<file path="src/rtl/keypad_scanner.sv">
// keypad_scanner
// ---------------------------------------------------------------------------
// Front end of the digital lock. It drives a 4x4 key matrix one column at a
// time, passes the row returns through a two-flop synchronizer and debounces
// them. Each debounced key-down produces exactly one single-cycle BPRESS
// with the key code on BUTTON.
//
// Parameters
//   SCAN_DIV        clock cycles each column is driven (3..65535)
//   DEBOUNCE_SCANS  consecutive matching samples needed to accept a press,
//                   and again to accept a release (1..15)
//
// Ports
//   CLK        in   system clock, rising edge
//   RST        in   synchronous reset, active low
//   ROW[3:0]   in   raw row returns (asynchronous), 1 = key closed
//   COL[3:0]   out  one-hot column drive, registered
//   BUTTON[3:0] out key code of the last accepted press, held between presses
//   BPRESS     out  one-cycle pulse; BUTTON is valid in the same cycle
//   BUSY       out  1 while a key is being debounced or held
//   DBG_STATE[1:0] out  press FSM state (0 idle, 1 debounce, 2 held)
//
// Handshake: BUTTON/BPRESS is a valid-only stream. BPRESS is the valid; there
// is no ready, so the consumer must take BUTTON in the cycle BPRESS is high.
// ---------------------------------------------------------------------------
module keypad_scanner #(
    parameter int SCAN_DIV       = 1000,
    parameter int DEBOUNCE_SCANS = 4
) (
    input  logic       CLK,
    input  logic       RST,
    input  logic [3:0] ROW,
    output logic [3:0] COL,
    output logic [3:0] BUTTON,
    output logic       BPRESS,
    output logic       BUSY,
    output logic [1:0] DBG_STATE
);

    typedef enum logic [1:0] {
        S_IDLE     = 2'd0,
        S_DEBOUNCE = 2'd1,
        S_HELD     = 2'd2
    } state_e;

    localparam logic [15:0] DWELL_LAST = 16'(SCAN_DIV - 1);
    localparam logic [3:0]  MATCH_N    = 4'(DEBOUNCE_SCANS);

    logic [3:0]  row_meta_q, row_sync_q;
    logic [15:0] dwell_q, dwell_d;
    logic [1:0]  col_idx_q, col_idx_d;
    logic [3:0]  col_q, col_d;
    state_e      state_q, state_d;
    logic [3:0]  cand_q, cand_d;
    logic [3:0]  cnt_q, cnt_d;
    logic [3:0]  button_q, button_d;
    logic        bpress_q, bpress_d;

    logic        sample;
    logic        row_any;
    logic [1:0]  row_lo;
    logic [3:0]  code;
    logic        cand_col_hit;
    logic        cand_row_set;
    logic [3:0]  cnt_inc;

    // Scan: the sample cycle is the last dwell cycle of a column, and the
    // column advances on that same edge, so the new COL shows up one cycle
    // after the sample.
    always_comb begin
        dwell_d   = dwell_q + 16'd1;
        col_idx_d = col_idx_q;
        col_d     = col_q;
        sample    = (dwell_q == DWELL_LAST);
        if (sample) begin
            dwell_d   = 16'd0;
            col_idx_d = col_idx_q + 2'd1;
            col_d     = 4'b0001 << col_idx_d;
        end
    end

    // Encoder: lowest closed row wins.
    always_comb begin
        row_any = |row_sync_q;
        row_lo  = 2'd0;
        if (row_sync_q[0])      row_lo = 2'd0;
        else if (row_sync_q[1]) row_lo = 2'd1;
        else if (row_sync_q[2]) row_lo = 2'd2;
        else if (row_sync_q[3]) row_lo = 2'd3;
        code = {col_idx_q, row_lo};
    end

    assign cand_col_hit = (col_idx_q == cand_q[3:2]);
    assign cand_row_set = row_sync_q[cand_q[1:0]];
    assign cnt_inc      = cnt_q + 4'd1;

    // Press FSM; only sample cycles can change state.
    always_comb begin
        state_d  = state_q;
        cand_d   = cand_q;
        cnt_d    = cnt_q;
        button_d = button_q;
        bpress_d = 1'b0;
        if (sample) begin
            case (state_q)
                S_IDLE: begin
                    if (row_any) begin
                        cand_d = code;
                        if (DEBOUNCE_SCANS == 1) begin
                            button_d = code;
                            bpress_d = 1'b1;
                            cnt_d    = 4'd0;
                            state_d  = S_HELD;
                        end else begin
                            cnt_d   = 4'd1;
                            state_d = S_DEBOUNCE;
                        end
                    end
                end
                S_DEBOUNCE: begin
                    // Samples of other columns say nothing about the candidate.
                    if (cand_col_hit) begin
                        if (!cand_row_set) begin
                            cnt_d   = 4'd0;
                            state_d = S_IDLE;
                        end else if (cnt_inc == MATCH_N) begin
                            button_d = cand_q;
                            bpress_d = 1'b1;
                            cnt_d    = 4'd0;
                            state_d  = S_HELD;
                        end else begin
                            cnt_d = cnt_inc;
                        end
                    end
                end
                S_HELD: begin
                    // No rollover: only the held key's position is watched.
                    if (cand_col_hit) begin
                        if (cand_row_set) begin
                            cnt_d = 4'd0;
                        end else if (cnt_inc == MATCH_N) begin
                            cnt_d   = 4'd0;
                            state_d = S_IDLE;
                        end else begin
                            cnt_d = cnt_inc;
                        end
                    end
                end
                default: begin
                    cnt_d   = 4'd0;
                    state_d = S_IDLE;
                end
            endcase
        end
    end

    always_ff @(posedge CLK) begin
        if (!RST) begin
            row_meta_q <= 4'd0;
            row_sync_q <= 4'd0;
            dwell_q    <= 16'd0;
            col_idx_q  <= 2'd0;
            col_q      <= 4'b0001;
            state_q    <= S_IDLE;
            cand_q     <= 4'd0;
            cnt_q      <= 4'd0;
            button_q   <= 4'd0;
            bpress_q   <= 1'b0;
        end else begin
            row_meta_q <= ROW;
            row_sync_q <= row_meta_q;
            dwell_q    <= dwell_d;
            col_idx_q  <= col_idx_d;
            col_q      <= col_d;
            state_q    <= state_d;
            cand_q     <= cand_d;
            cnt_q      <= cnt_d;
            button_q   <= button_d;
            bpress_q   <= bpress_d;
        end
    end

    assign COL       = col_q;
    assign BUTTON    = button_q;
    assign BPRESS    = bpress_q;
    assign BUSY      = (state_q != S_IDLE);
    assign DBG_STATE = state_q;

endmodule

</file>
<file path="config.mk">
export PLATFORM = asap7
export DESIGN_NAME = keypad_scanner
export DESIGN_NICKNAME = d
export VERILOG_FILES = /design/src/rtl/keypad_scanner.sv
export SDC_FILE = /design/constraint.sdc
export NUM_CORES = 1
export LEC_CHECK = 0
export BUFFER_PORTS_ARGS = -buffer_cell BUFx2_ASAP7_75t_R
export CORE_MARGIN = 1.2
export CORE_UTILIZATION = 42
export CORNER = BC
export DETAILED_ROUTE_END_ITERATION = 8
export PLACE_DENSITY_LB_ADDON = 0.05
export SYNTH_ARGS = -nofsm -noshare
export SYNTH_HDL_FRONTEND = slang
export SYNTH_SLANG_ARGS = --single-unit
</file>
<file path="constraint.sdc">
# times in ps, capacitances in fF
create_clock -name CLK -period 305 [get_ports CLK]
set_clock_uncertainty 10 [all_clocks]
set_input_delay 30.5 -clock CLK [delete_from_list [all_inputs] [get_ports CLK]]
set_output_delay 30.5 -clock CLK [all_outputs]
set_load 5 [all_outputs]
</file>
### Word-level counts from Yosys, hierarchy flattened

Index checks and enable logic that the tools add are counted.

* bits in registers: 45
* output and inout port bits: 12

* add/subtract/negate cells: 3
* $lt $le $gt $ge: 1
* equality and inequality tests: 11
* shift-type cells: 1
* multiplexer cells: 22
* bitwise logic cells: 1
* reductions and logical operators: 9

Operators with widths (number)
* 2-to-1 mux 4 bit: 6
* 2-to-1 mux 2 bit: 11
* adder 16 x 1 -> 16 bit, second input constant: 1
* equality test 16 x 10 -> 1 bit, second input constant: 1
* case mux 4 bit (3 select lines): 1
* != test 2 bit, second input constant: 5
* AND reduction 5 bit: 2
* AND reduction 7 bit: 1
* case mux 2 bit (3 select lines): 1
* adder 4 x 1 -> 4 bit, second input constant: 1
* equality test 4 x 3 -> 1 bit, second input constant: 1
* AND reduction 4 bit: 1
* OR reduction 4 bit: 1
* << shifter 1 x 2 -> 4 bit, first input constant: 1
* < comparator 2 x 3 -> 1 bit, second input constant: 1
* != test 3 bit, second input constant: 1
* AND reduction 3 bit: 1
* adder 2 x 1 -> 2 bit, second input constant: 1
* binary-select mux 1 bit (select 2 bit): 1
* equality test 2 x 1 -> 1 bit, second input constant: 1
* equality test 2 bit: 1
* equality test 2 bit, second input constant: 1
* logical NOT 2 bit: 1
* 2-to-1 mux 1 bit: 2
* other kinds (3): 3

### Longest topological paths before layout

Gate-level depths: netlist (run 1).

* word-level depth: 6
* gate-level depth with buffers: 7
* mapped depth without buffers: 6

### Worst setup path after synthesis (run 1)

Ideal clock, no wire load.

* path kind: reg2reg
* start: register dwell_q[0]
* end: register dwell_q[15]
* library setup time: 14.9 ps
* data arrival time: 218.7 ps
* data required time: 280.1 ps
* slack: 61.4 ps
* cell stages (with the launch flop): 7
* period minus slack after synthesis: 243.6 ps
* cells stage by stage: DFFHQNx1 OR5x1 OR5x1 OR3x1 OR2x2 XOR2x2 AND2x4

* word-level cells in the longest chain between the ends: 2

RTL lines
* from (decl): line 50 `logic [15:0] dwell_q, dwell_d;`
* from (signal assigned): line 172 `dwell_q <= dwell_d;`
* parallel branches: the longest is 2 deep, another holds adder 16 x 1 -> 16 bit

Parallel ways; which one is timed is not known.
A chain may end at the register's enable or synchronous reset.

### Final worst setup path (run 1)

Ends and elaborated chain as after synthesis.

==> results.json, run 1 <==
{
  "outcome": "finished clean",
  "drtAntennaViolNets": 0,
  "switching_share": 0.234,
  "cts-buffers-inserted": 5,
  "cts_buffer_depth": 2,
  "cts.sinks": 45,
  "pre_cts_slack_ps": 54.4,
  "root_buffer": "BUFx2",
  "p_switching_uw": 85.4,
  "critPathKind": "reg2reg",
  "clk_pin_slew_ps": 30,
  "num_vias": 1842,
  "relSlewSlack": 0.728,
  "hold_class": "in2reg",
  "synth_top_area_cell": "DFFHQNx1",
  "fin_crit_ps": 249,
  "finalCritPeriodShare": 0.817,
  "nets": 253,
  "dieWidth_microns": 10.7,
  "synth_area_per_cell_sq_um": 0.131,
  "syn_to_final_growth_pct": 13.7,
  "cp.required_ps": 331,
  "grt_pass1_wl_microns": 752,
  "overflow": 0,
  "synth_top_area_frac": 0.456,
  "synth_seq_cells": 45,
  "crit_fanout": 6,
  "p_int_uw": 280,
  "finalMaxSlewViolations": 0,
  "track_usage": 0.0509,
  "p_seq_frac": 0.620,
  "seq_area_sq_um": 13.1,
  "critPathLaunch": "dwell_q[0]$_SDFF_PP0_",
  "synth_cell_types": 27,
  "hold_depth": 4,
  "routed_via_density": 5.98,
  "synth_fp_nets": 226,
  "layout_setup_ws_ps": 55.8,
  "first_pass_iters": 2,
  "critPathCaptureType": "flip-flop",
  "tns_ps": 0,
  "insertion_delay_ps": 41,
  "worst_pin_slew_ps": 87.0,
  "ys.flop_type": "DFFHQNx1",
  "start_util": 0.433,
  "cts_resized": 0,
  "portBuffers": 17,
  "final_core_util": 0.493,
  "wirelength_microns": 442,
  "drive_gt1_frac": 0.327,
  "cap_viol_max_count": 0,
  "drtIter0Drc": 21,
  "p_total_uw": 366,
  "timing.critical_path.arrival_ps": 275,
  "r2r_start": "dwell_q[0]$_SDFF_PP0_",
  "min_from": "ROW[0]",
  "syn-cell-area_sq_um": 28.8,
  "placed_area_sq_um": 31.4,
  "cts_tree": "built",
  "fillCellCount": 367,
  "dp_hpwl_microns": 315,
  "ys_async_sr_fraction": 0,
  "grt_pass1_vias": 1719,
  "ctsHoldBuffers": 8,
  "ys_seq_area_frac": 0.456,
  "p_leak_uw": 0.0204,
  "htreeDepth": 2,
  "dieArea_sq_um": 114,
  "start_kind": "flip-flop",
  "syn-instance-count": 220,
  "finalHoldViolCount": 0,
  "power_frac_comb": 0.043,
  "ir_drop_v": 0.00258,
  "clock.fmax_mhz": 4010,
  "final_area_sq_um": 32.7,
  "power_frac_clock": 0.337,
  "multi_input_area_sq_um": 14.0,
  "rsz0062_at_grt": "false",
  "post-route-drc-count": 0,
  "row_count": 30,
  "netlist_top_cells_area": "DFFHQNx1, AND3x1, NAND2x1",
  "yosys_warnings": 1,
  "wl_per_cell_microns": 1.44,
  "io_pins": 18,
  "antennaDiodeCount": 0,
  "finalSetupViolations": 0,
  "power_density_nw_per_um2": 11200,
  "grt_max_degree": 35,
  "reg2regPathDepth": 6,
  "dieHeight_microns": 10.7,
  "core_area_sq_um": 66.5,
  "cts_setup_buffers": 0,
  "gp_congestion": 0.515
}
==> layout make-up <==
class	instances	area share
Timing Repair Buffer	25	0.0557
Clock inverter	2	0.00445
Sequential cell	45	0.401
Multi-Input combinational cell	141	0.429
Inverter	29	0.0387
Clock buffer	6	0.0183
Tap cell	60	0.0534
==> path summary, 6_finish.rpt <==
check | endpoint | slack (ps)
worst min-delay path | row_meta_q[0]$_SDFF_PN0_ | 12
worst max register to register | dwell_q[15]$_SDFF_PP0_ | 56
worst max-delay path | dwell_q[15]$_SDFF_PP0_ | 56
worst min register to register | row_sync_q[1]$_SDFF_PN0_ | 25
==> worst max-delay path: stages (launching register included) <==
cell and delay (ps):
DFFHQNx1 52, OR5x1 49, OR5x1 45, OR3x1 29
OR2x2 21, XOR2x2 25, AND2x4 13
==> kinds of logic after synthesis <==
kind of cell	after synthesis	synth area share
DFF	45	0.456
and+or+nand+nor	98	0.313
AOI/OAI and AO/OA	36	0.136
buffers and inverters	34	0.0567
xor gates and xnor gates	7	0.0390
==> registers in the layout, indices dropped and copies added (netlist names) <==
register,count
dwell_q,16
col_idx_q,2
row_sync_q,4
DBG_STATE,2
BPRESS,1
cand_q,4
cnt_q,4
BUTTON,4
COL,4
row_meta_q,4
==> synthesized netlist by cell type (4+ instances only) <==
library cell	number
NOR2x1	6
OA211x2	8
AND2x2	16
BUFx2	5
OR3x1	11
AND3x1	22
NAND2x1	21
AND4x1	4
AO21x1	9
XOR2x2	4
DFFHQNx1	45
OR4x1	4
OR2x2	7
INVx1	29
OA21x2	9
==> power groups by stage <==
stage	clock, uW	combinational, uW	sequential (uW)
after detailed placement	0	13.5	236
after global routing	132	16.5	227
after floorplan	0	11.6	235
after global placement	0	13.6	236
final	123	15.6	227
after CTS	127	15.7	227
==> metrics by stage <==
stage,cells,hold slack (ps)
CTS,308,10.7
global route,308,9.23
finish,308,11.6
detailed placement,292,23.1
floorplan,220,22.7
global placement,292,23.1
==> layer usage <==
| metal | track usage | routed length (microns) | vias to the layer above |
|---|---|---|---|
| M1 | - | - | 795 |
| M2 | 0.121 | 210 | 979 |
| M3 | 0.0929 | 196 | 57 |
| M4 | 0.0222 | 28 | 11 |
| M5 | 0.0127 | 7 | 0 |
| M6 | 0 | 0 | 0 |
| M7 | 0 | 0 | - |
==> layout by cell type (no fill, tap or decap) <==
cell,count
OR4x1,4
OA21x2,9
AO22x1,1
OR2x2,7
DFFHQNx1,45
OA211x2,8
XOR2x2,4
AOI211x1,1
AND4x1,4
AOI21x1,1
INVx3,2
AO21x1,9
OR3x1,11
OAI21x1,3
AOI22x1,1
BUFx2,30
OR5x1,2
XNOR2x2,3
AND3x1,22
AO32x1,3
INVx1,29
NAND3x1,1
NOR2x1,6
NAND2x1,21
AND2x2,16
BUFx12,1
AND2x4,1
AND5x1,2
NOR3x1,1
Note: power is estimated with default switching activity, not from simulation.
==> run 2, diff against run 1 <==
Settings changed: ABC_AREA from default to 1.
Clock period 305 ps to 220 ps, I/O delays scaled along.
==> run 2 against run 1 <==
Effect of this change: sequential share of layout area down 11 points; via count is 35% higher; register-to-register slack lost 42 ps; critical path type unchanged; final area increased by 40%; synthesized cell count increased by 43%; power rose by 59%; largest cell class unchanged; non-clock buffer count grew 19; flip-flop and latch count did not move; first-iteration DRC count increased by 9.5%; worst setup slack got worse by 42 ps; critical path depth grew 1; die area grew 30%.
==> results.json, run 2 <==
{
  "outcome": "finished clean",
  "use_m4": 0.0152,
  "placed_area_sq_um": 43.4,
  "ys_seq_area_frac": 0.325,
  "final_cell_mix": "DFFHQNx1, NAND2x1, NOR2x1, INVx1, BUFx2",
  "min_from": "RST",
  "ys.flop_type": "DFFHQNx1",
  "r2r_setup_slack_ps": 14,
  "cpPeakStageDelay_ps": 51,
  "nets": 362,
  "fin_crit_ps": 206,
  "grt_pass1_wl_microns": 1080,
  "reg2regPathDepth": 7,
  "portBuffers": 17,
  "ys_async_sr_fraction": 0,
  "start_util": 0.439,
  "wl_per_cell_microns": 1.48,
  "gp_congestion": 0.530,
  "drive_gt1_frac": 0.331,
  "dp.cells": 402,
  "cts.sinks": 45,
  "wirelength_microns": 633,
  "timing.critical_path.arrival_ps": 228,
  "clk_pin_slew_ps": 37,
  "synth_cell_types": 32,
  "syn_to_final_growth_pct": 13.3,
  "dieArea_sq_um": 149,
  "cts_buffer_depth": 2,
  "globalRoutem2Util": 0.145,
  "grt_pass1_vias": 2355,
  "finalCritPeriodShare": 0.939,
  "cp.required_ps": 242,
  "r2r_start": "dwell_q[0]$_SDFF_PP0_",
  "grt_max_degree": 20,
  "finalHoldViolCount": 0,
  "yosysMostFrequentCell": "DFFHQNx1",
  "hold_class": "in2reg",
  "start_kind": "flip-flop",
  "cts-buffers-inserted": 5,
  "crit_slowest_cell": "DFFHQNx1",
  "synth_top_area_cell": "DFFHQNx1",
  "final_area_sq_um": 45.7,
  "grt_busiest_layer": "M2",
  "post-route-drc-count": 0,
  "core_area_sq_um": 91.9,
  "finalMaxSlewViolations": 0,
  "insertion_delay_ps": 43,
  "dieWidth_microns": 12.2,
  "root_buffer": "BUFx2",
  "worst_hold_path.endpoint": "BPRESS$_SDFF_PN0_",
  "first_pass_iters": 2,
  "path_cells": "NOR2x2 > NAND2x2 > NOR2x1 > AND3x1 > AND2x4 > NAND2x1 > AOI21x1",
  "gr-usage-m3": 0.0974,
  "p_leak_uw": 0.0287,
  "fin_hold_ws_ps": 2.50,
  "htreeDepth": 2,
  "netlist_top_cells_area": "DFFHQNx1, NAND2x1, NOR2x1",
  "multi_input_area_sq_um": 23.8,
  "cap_viol_max_count": 0,
  "clock.fmax_mhz": 4840,
  "crit_fanout": 8,
  "synth_seq_cells": 45,
  "dp_hpwl_microns": 490,
  "synth_top_area_frac": 0.325,
  "finalSetupViolations": 0,
  "stdcell_count": 427,
  "ir_drop_v": 0.00387,
  "num_vias": 2494,
  "track_usage": 0.0553,
  "rsz0062_at_grt": "false",
  "row_count": 35,
  "antennaDiodeCount": 0,
  "cts_tree": "built",
  "syn-cell-area_sq_um": 40.3,
  "critPathKind": "reg2reg",
  "routed_via_density": 5.84,
  "tns_ps": 0,
  "worst_pin_slew_ps": 63.6,
  "largest_reg_flops": 16,
  "p_total_uw": 581,
  "relSlewSlack": 0.801,
  "overflow": 0,
  "io_pins": 18,
  "fillCellCount": 505,
  "seq_area_sq_um": 13.1,
  "power_density_nw_per_um2": 12700,
  "dieHeight_microns": 12.2,
  "drtAntennaViolNets": 0,
  "synth_commonest_cells": "DFFHQNx1, NAND2x1, NOR2x1",
  "syn-instance-count": 315,
  "drtIter0Drc": 23,
  "largest_register": "dwell_q",
  "critPathCaptureType": "flip-flop",
  "yosys_warnings": 1,
  "hold_depth": 3,
  "synth_fp_nets": 321,
  "synth_area_per_cell_sq_um": 0.128,
  "reg2reg_to": "dwell_q[9]$_SDFF_PP0_"
}
-- run 2: cell count changes after synthesis, moves of 8 or more --
cell / change
NOR2x1: +35
NAND3x1: +11
AOI21x1: +26
AND3x1: -17
OA21x2: -8
NOR2x2: +14
OR3x1: -11
OA211x2: -8
NAND2x2: +8
NAND2x1: +23
-- run 2: power breakdown --
group / switching (uW) / internal [uW]
clock network: 122 / 102
registers: 4.15 / 310
logic: 24.1 / 19.2
-- run 2: final cells by class --
type,instances,share of cell area
multi-input cells,213,0.520
repair buffers,44,0.0746
well taps,70,0.0447
flip-flops and latches,45,0.287
clock buffers,6,0.0175
inverters,47,0.0507
clock inverters,2,0.00510
-- run 2: metrics by stage --
| stage | utilization | setup WS (ps) |
|---|---|---|
| after floorplan | - | 26.7 |
| after global placement | 0.472 | 11.1 |
| after detailed placement | 0.472 | 7.57 |
| after CTS | 0.494 | 5.16 |
| after global routing | 0.498 | 3.84 |
| final | 0.498 | 13.5 |
-- run 2: worst max-delay path by stage --
stage | slack (ps) | endpoint | startpoint | depth (start not counted)
2_1_floorplan | 27 | cnt_q[0]$_SDFFE_PN0P_ | DBG_STATE[1]$_SDFFE_PN0P_ | 8
3_3_place_gp | 11 | dwell_q[11]$_SDFF_PP0_ | dwell_q[6]$_SDFF_PP0_ | 9
3_5_place_dp | 8 | dwell_q[11]$_SDFF_PP0_ | dwell_q[6]$_SDFF_PP0_ | 9
4_1_cts | 5 | dwell_q[11]$_SDFF_PP0_ | dwell_q[6]$_SDFF_PP0_ | 9
5_1_grt | 4 | dwell_q[9]$_SDFF_PP0_ | dwell_q[0]$_SDFF_PP0_ | 7
6_report | 14 | dwell_q[9]$_SDFF_PP0_ | dwell_q[0]$_SDFF_PP0_ | 7
-- run 2: kinds of logic after synthesis --
group / count (synthesis) / synth area share
simple gates: 153 / 0.411
xor+xnor: 9 / 0.0358
flops: 45 / 0.325
compound gates: 51 / 0.142
buf+inv: 57 / 0.0857
-- run 2: worst max-delay path, delay by kind of cell, from the launching register on --
family,cells,cell delay [ps]
AOI/OAI and AO/OA,1,9
DFF,1,51
and+or+nand+nor,6,120
-- run 2: timing repair --
action | CTS | global route
setup endpoints to repair | 0 | 1
hold buffers | 13 | 0
setup buffers | 0 | 4
resized for setup | 0 | 1
hold endpoints to repair | 9 | 0
-- run 2: per-layer routing --
layer / vias to the layer above / wire (microns)
M7: - / 0
M4: 8 / 33
M5: 0 / 9
M1: 1061 / -
M6: 0 / 0
M3: 75 / 275
M2: 1350 / 315
==> run 3, diff against run 2 <==
Settings changed: BUFFER_PORTS_ARGS -buffer_cell BUFx2_ASAP7_75t_R to default, CORE_UTILIZATION 42 to 31, DONT_BUFFER_PORTS from default to 1.
==> run 3 against run 2 <==
Effect of this change: worst setup slack gained 1.9 ps; power shrank 7.6%; wire length grew 11%; worst hold slack gained 1.1 ps; register-to-register slack gained 2 ps; flip-flop and latch count is the same; sequential share of layout area grew 0.28 points; die area grew 28%; via count shrank 2.8%; combinational power shrank 3%; fmax grew 0.93%.
==> results.json, run 3 (same netlist as run 2, synthesis figures left out) <==
{
  "use_m4": 0.0197,
  "cpPeakStageDelay_ps": 50,
  "start_kind": "flip-flop",
  "cts_tree": "built",
  "cts-buffers-inserted": 5,
  "gp_congestion": 0.524,
  "cp.required_ps": 244,
  "rsz0062_at_grt": "false",
  "cts.sinks": 45,
  "start_util": 0.321,
  "dieHeight_microns": 13.8,
  "root_buffer": "BUFx4",
  "finalCritPeriodShare": 0.930,
  "wl_per_cell_microns": 1.64,
  "fillCellCount": 628,
  "io_pins": 18,
  "gr-usage-m3": 0.0819,
  "cts_setup_buffers": 0,
  "drtAntennaViolNets": 0,
  "outcome": "finished clean",
  "tns_ps": 0,
  "critPathLaunch": "dwell_q[0]$_SDFF_PP0_",
  "final_common_cell": "DFFHQNx1",
  "grt_pass1_wl_microns": 1180,
  "final_cell_mix": "DFFHQNx1, NAND2x1, NOR2x1, INVx1, AOI21x1",
  "grt_pass1_vias": 2350,
  "finalHoldViolCount": 0,
  "wirelength_microns": 705,
  "htreeDepth": 2,
  "multi_input_area_sq_um": 23.8,
  "antennaDiodeCount": 0,
  "nets": 353,
  "grt_busiest_layer": "M2",
  "power_density_nw_per_um2": 11900,
  "routed_via_density": 5.64,
  "globalRoutem2Util": 0.126,
  "post-route-drc-count": 0,
  "num_vias": 2425,
  "syn_to_final_growth_pct": 12.1,
  "worst_pin_slew_ps": 62.0,
  "dieArea_sq_um": 191,
  "critPathCaptureType": "flip-flop",
  "relSlewSlack": 0.806,
  "path_cells": "NOR2x2 > INVx3 > NOR2x2 > NAND2x2 > NOR2x2 > NOR2x2 > INVx4 > BUFx3 > OAI22x1",
  "clk_pin_slew_ps": 22,
  "final_core_util": 0.360,
  "r2r_start": "dwell_q[0]$_SDFF_PP0_",
  "ir_drop_v": 0.00298,
  "row_count": 41,
  "crit_slowest_cell": "DFFHQNx1",
  "finalSetupViolations": 0,
  "timing.critical_path.arrival_ps": 228,
  "cap_viol_max_count": 0,
  "cts_buffer_depth": 2,
  "hold_class": "in2reg",
  "seq_area_sq_um": 13.1,
  "clock.fmax_mhz": 4890,
  "largest_register": "dwell_q",
  "crit_fanout": 5,
  "core_area_sq_um": 126,
  "fin_crit_ps": 205,
  "overflow": 0,
  "portBuffers": 0,
  "track_usage": 0.0490,
  "min_from": "RST",
  "dp_hpwl_microns": 552,
  "critPathKind": "reg2reg",
  "p_leak_uw": 0.0280,
  "cp.buffers_inverters": 3,
  "path_delay_family": "simple AND/OR/NAND/NOR gates",
  "grt_max_degree": 20,
  "insertion_delay_ps": 45,
  "drtIter0Drc": 26,
  "drive_gt1_frac": 0.310,
  "finalMaxSlewViolations": 0,
  "first_pass_iters": 3,
  "largest_reg_flops": 16,
  "crit_top_cell": "NOR2x2",
  "dieWidth_microns": 13.8
}
[run 3: cell count changes in the layout (fill, tap and decap cells not counted), sizes merged]
cell | before | now
BUF | 50 | 40
INV | 49 | 50
[run 3: layer usage]
layer,up-vias,part of all wire,wire length (microns)
M1,1043,-,-
M2,1320,0.51,359
M3,45,0.42,294
M4,17,0.050,35
M5,0,0.021,15
M6,0,0,0
M7,-,0,0
[run 3: layout make-up]
class	count	area share
clock buffer	5	0.0113
multi-input combinational	213	0.526
inverter	47	0.0513
timing repair buffer	35	0.0629
sequential	45	0.290
clock inverter	3	0.00580
tap	82	0.0529
[run 3: final timing paths]
path                                   end  slack, ps  cells past startpoint
setup / recovery       COL[2]$_SDFFE_PN0P_         15                      9
hold / removal       dwell_q[0]$_SDFF_PP0_          4                      3
setup reg to reg       COL[2]$_SDFFE_PN0P_         15                      9
hold reg to reg   row_sync_q[0]$_SDFF_PN0_         23                      1
[run 3: power by group]
group	switching (uW)	internal [uW]	leakage (uW)	total (uW)
logic	23.9	18.1	0.0200	42.1
registers	4.33	309	0.00734	314
clock network	117	64.3	0.000576	181
[run 3: worst register-to-register path, stage delays in order, from the launching register on]
cell,delay (ps)
DFFHQNx1,50
NOR2x2,20
INVx3,12
NOR2x2,9
NAND2x2,12
NOR2x2,15
NOR2x2,20
INVx4,14
BUFx3,19
OAI22x1,11
[run 3: through the flow]
step,cell area (sq um),cells,hold slack [ps],worst slack (ps),power [uW]
3_5_place_dp,43.1,403,14.3,18.0,361
2_1_floorplan,40.3,315,14.2,26.7,359
5_1_grt,45.2,430,3.87,6.06,557
4_1_cts,45.2,430,3.61,15.4,547
3_3_place_gp,43.1,403,14.2,18.5,361
6_report,45.2,430,3.62,15.4,537
[run 3: timing repair]
action	4_1_cts	5_1_grt
endpoints found under the hold margin	14	0
hold buffers	19	0
resized for setup	0	0
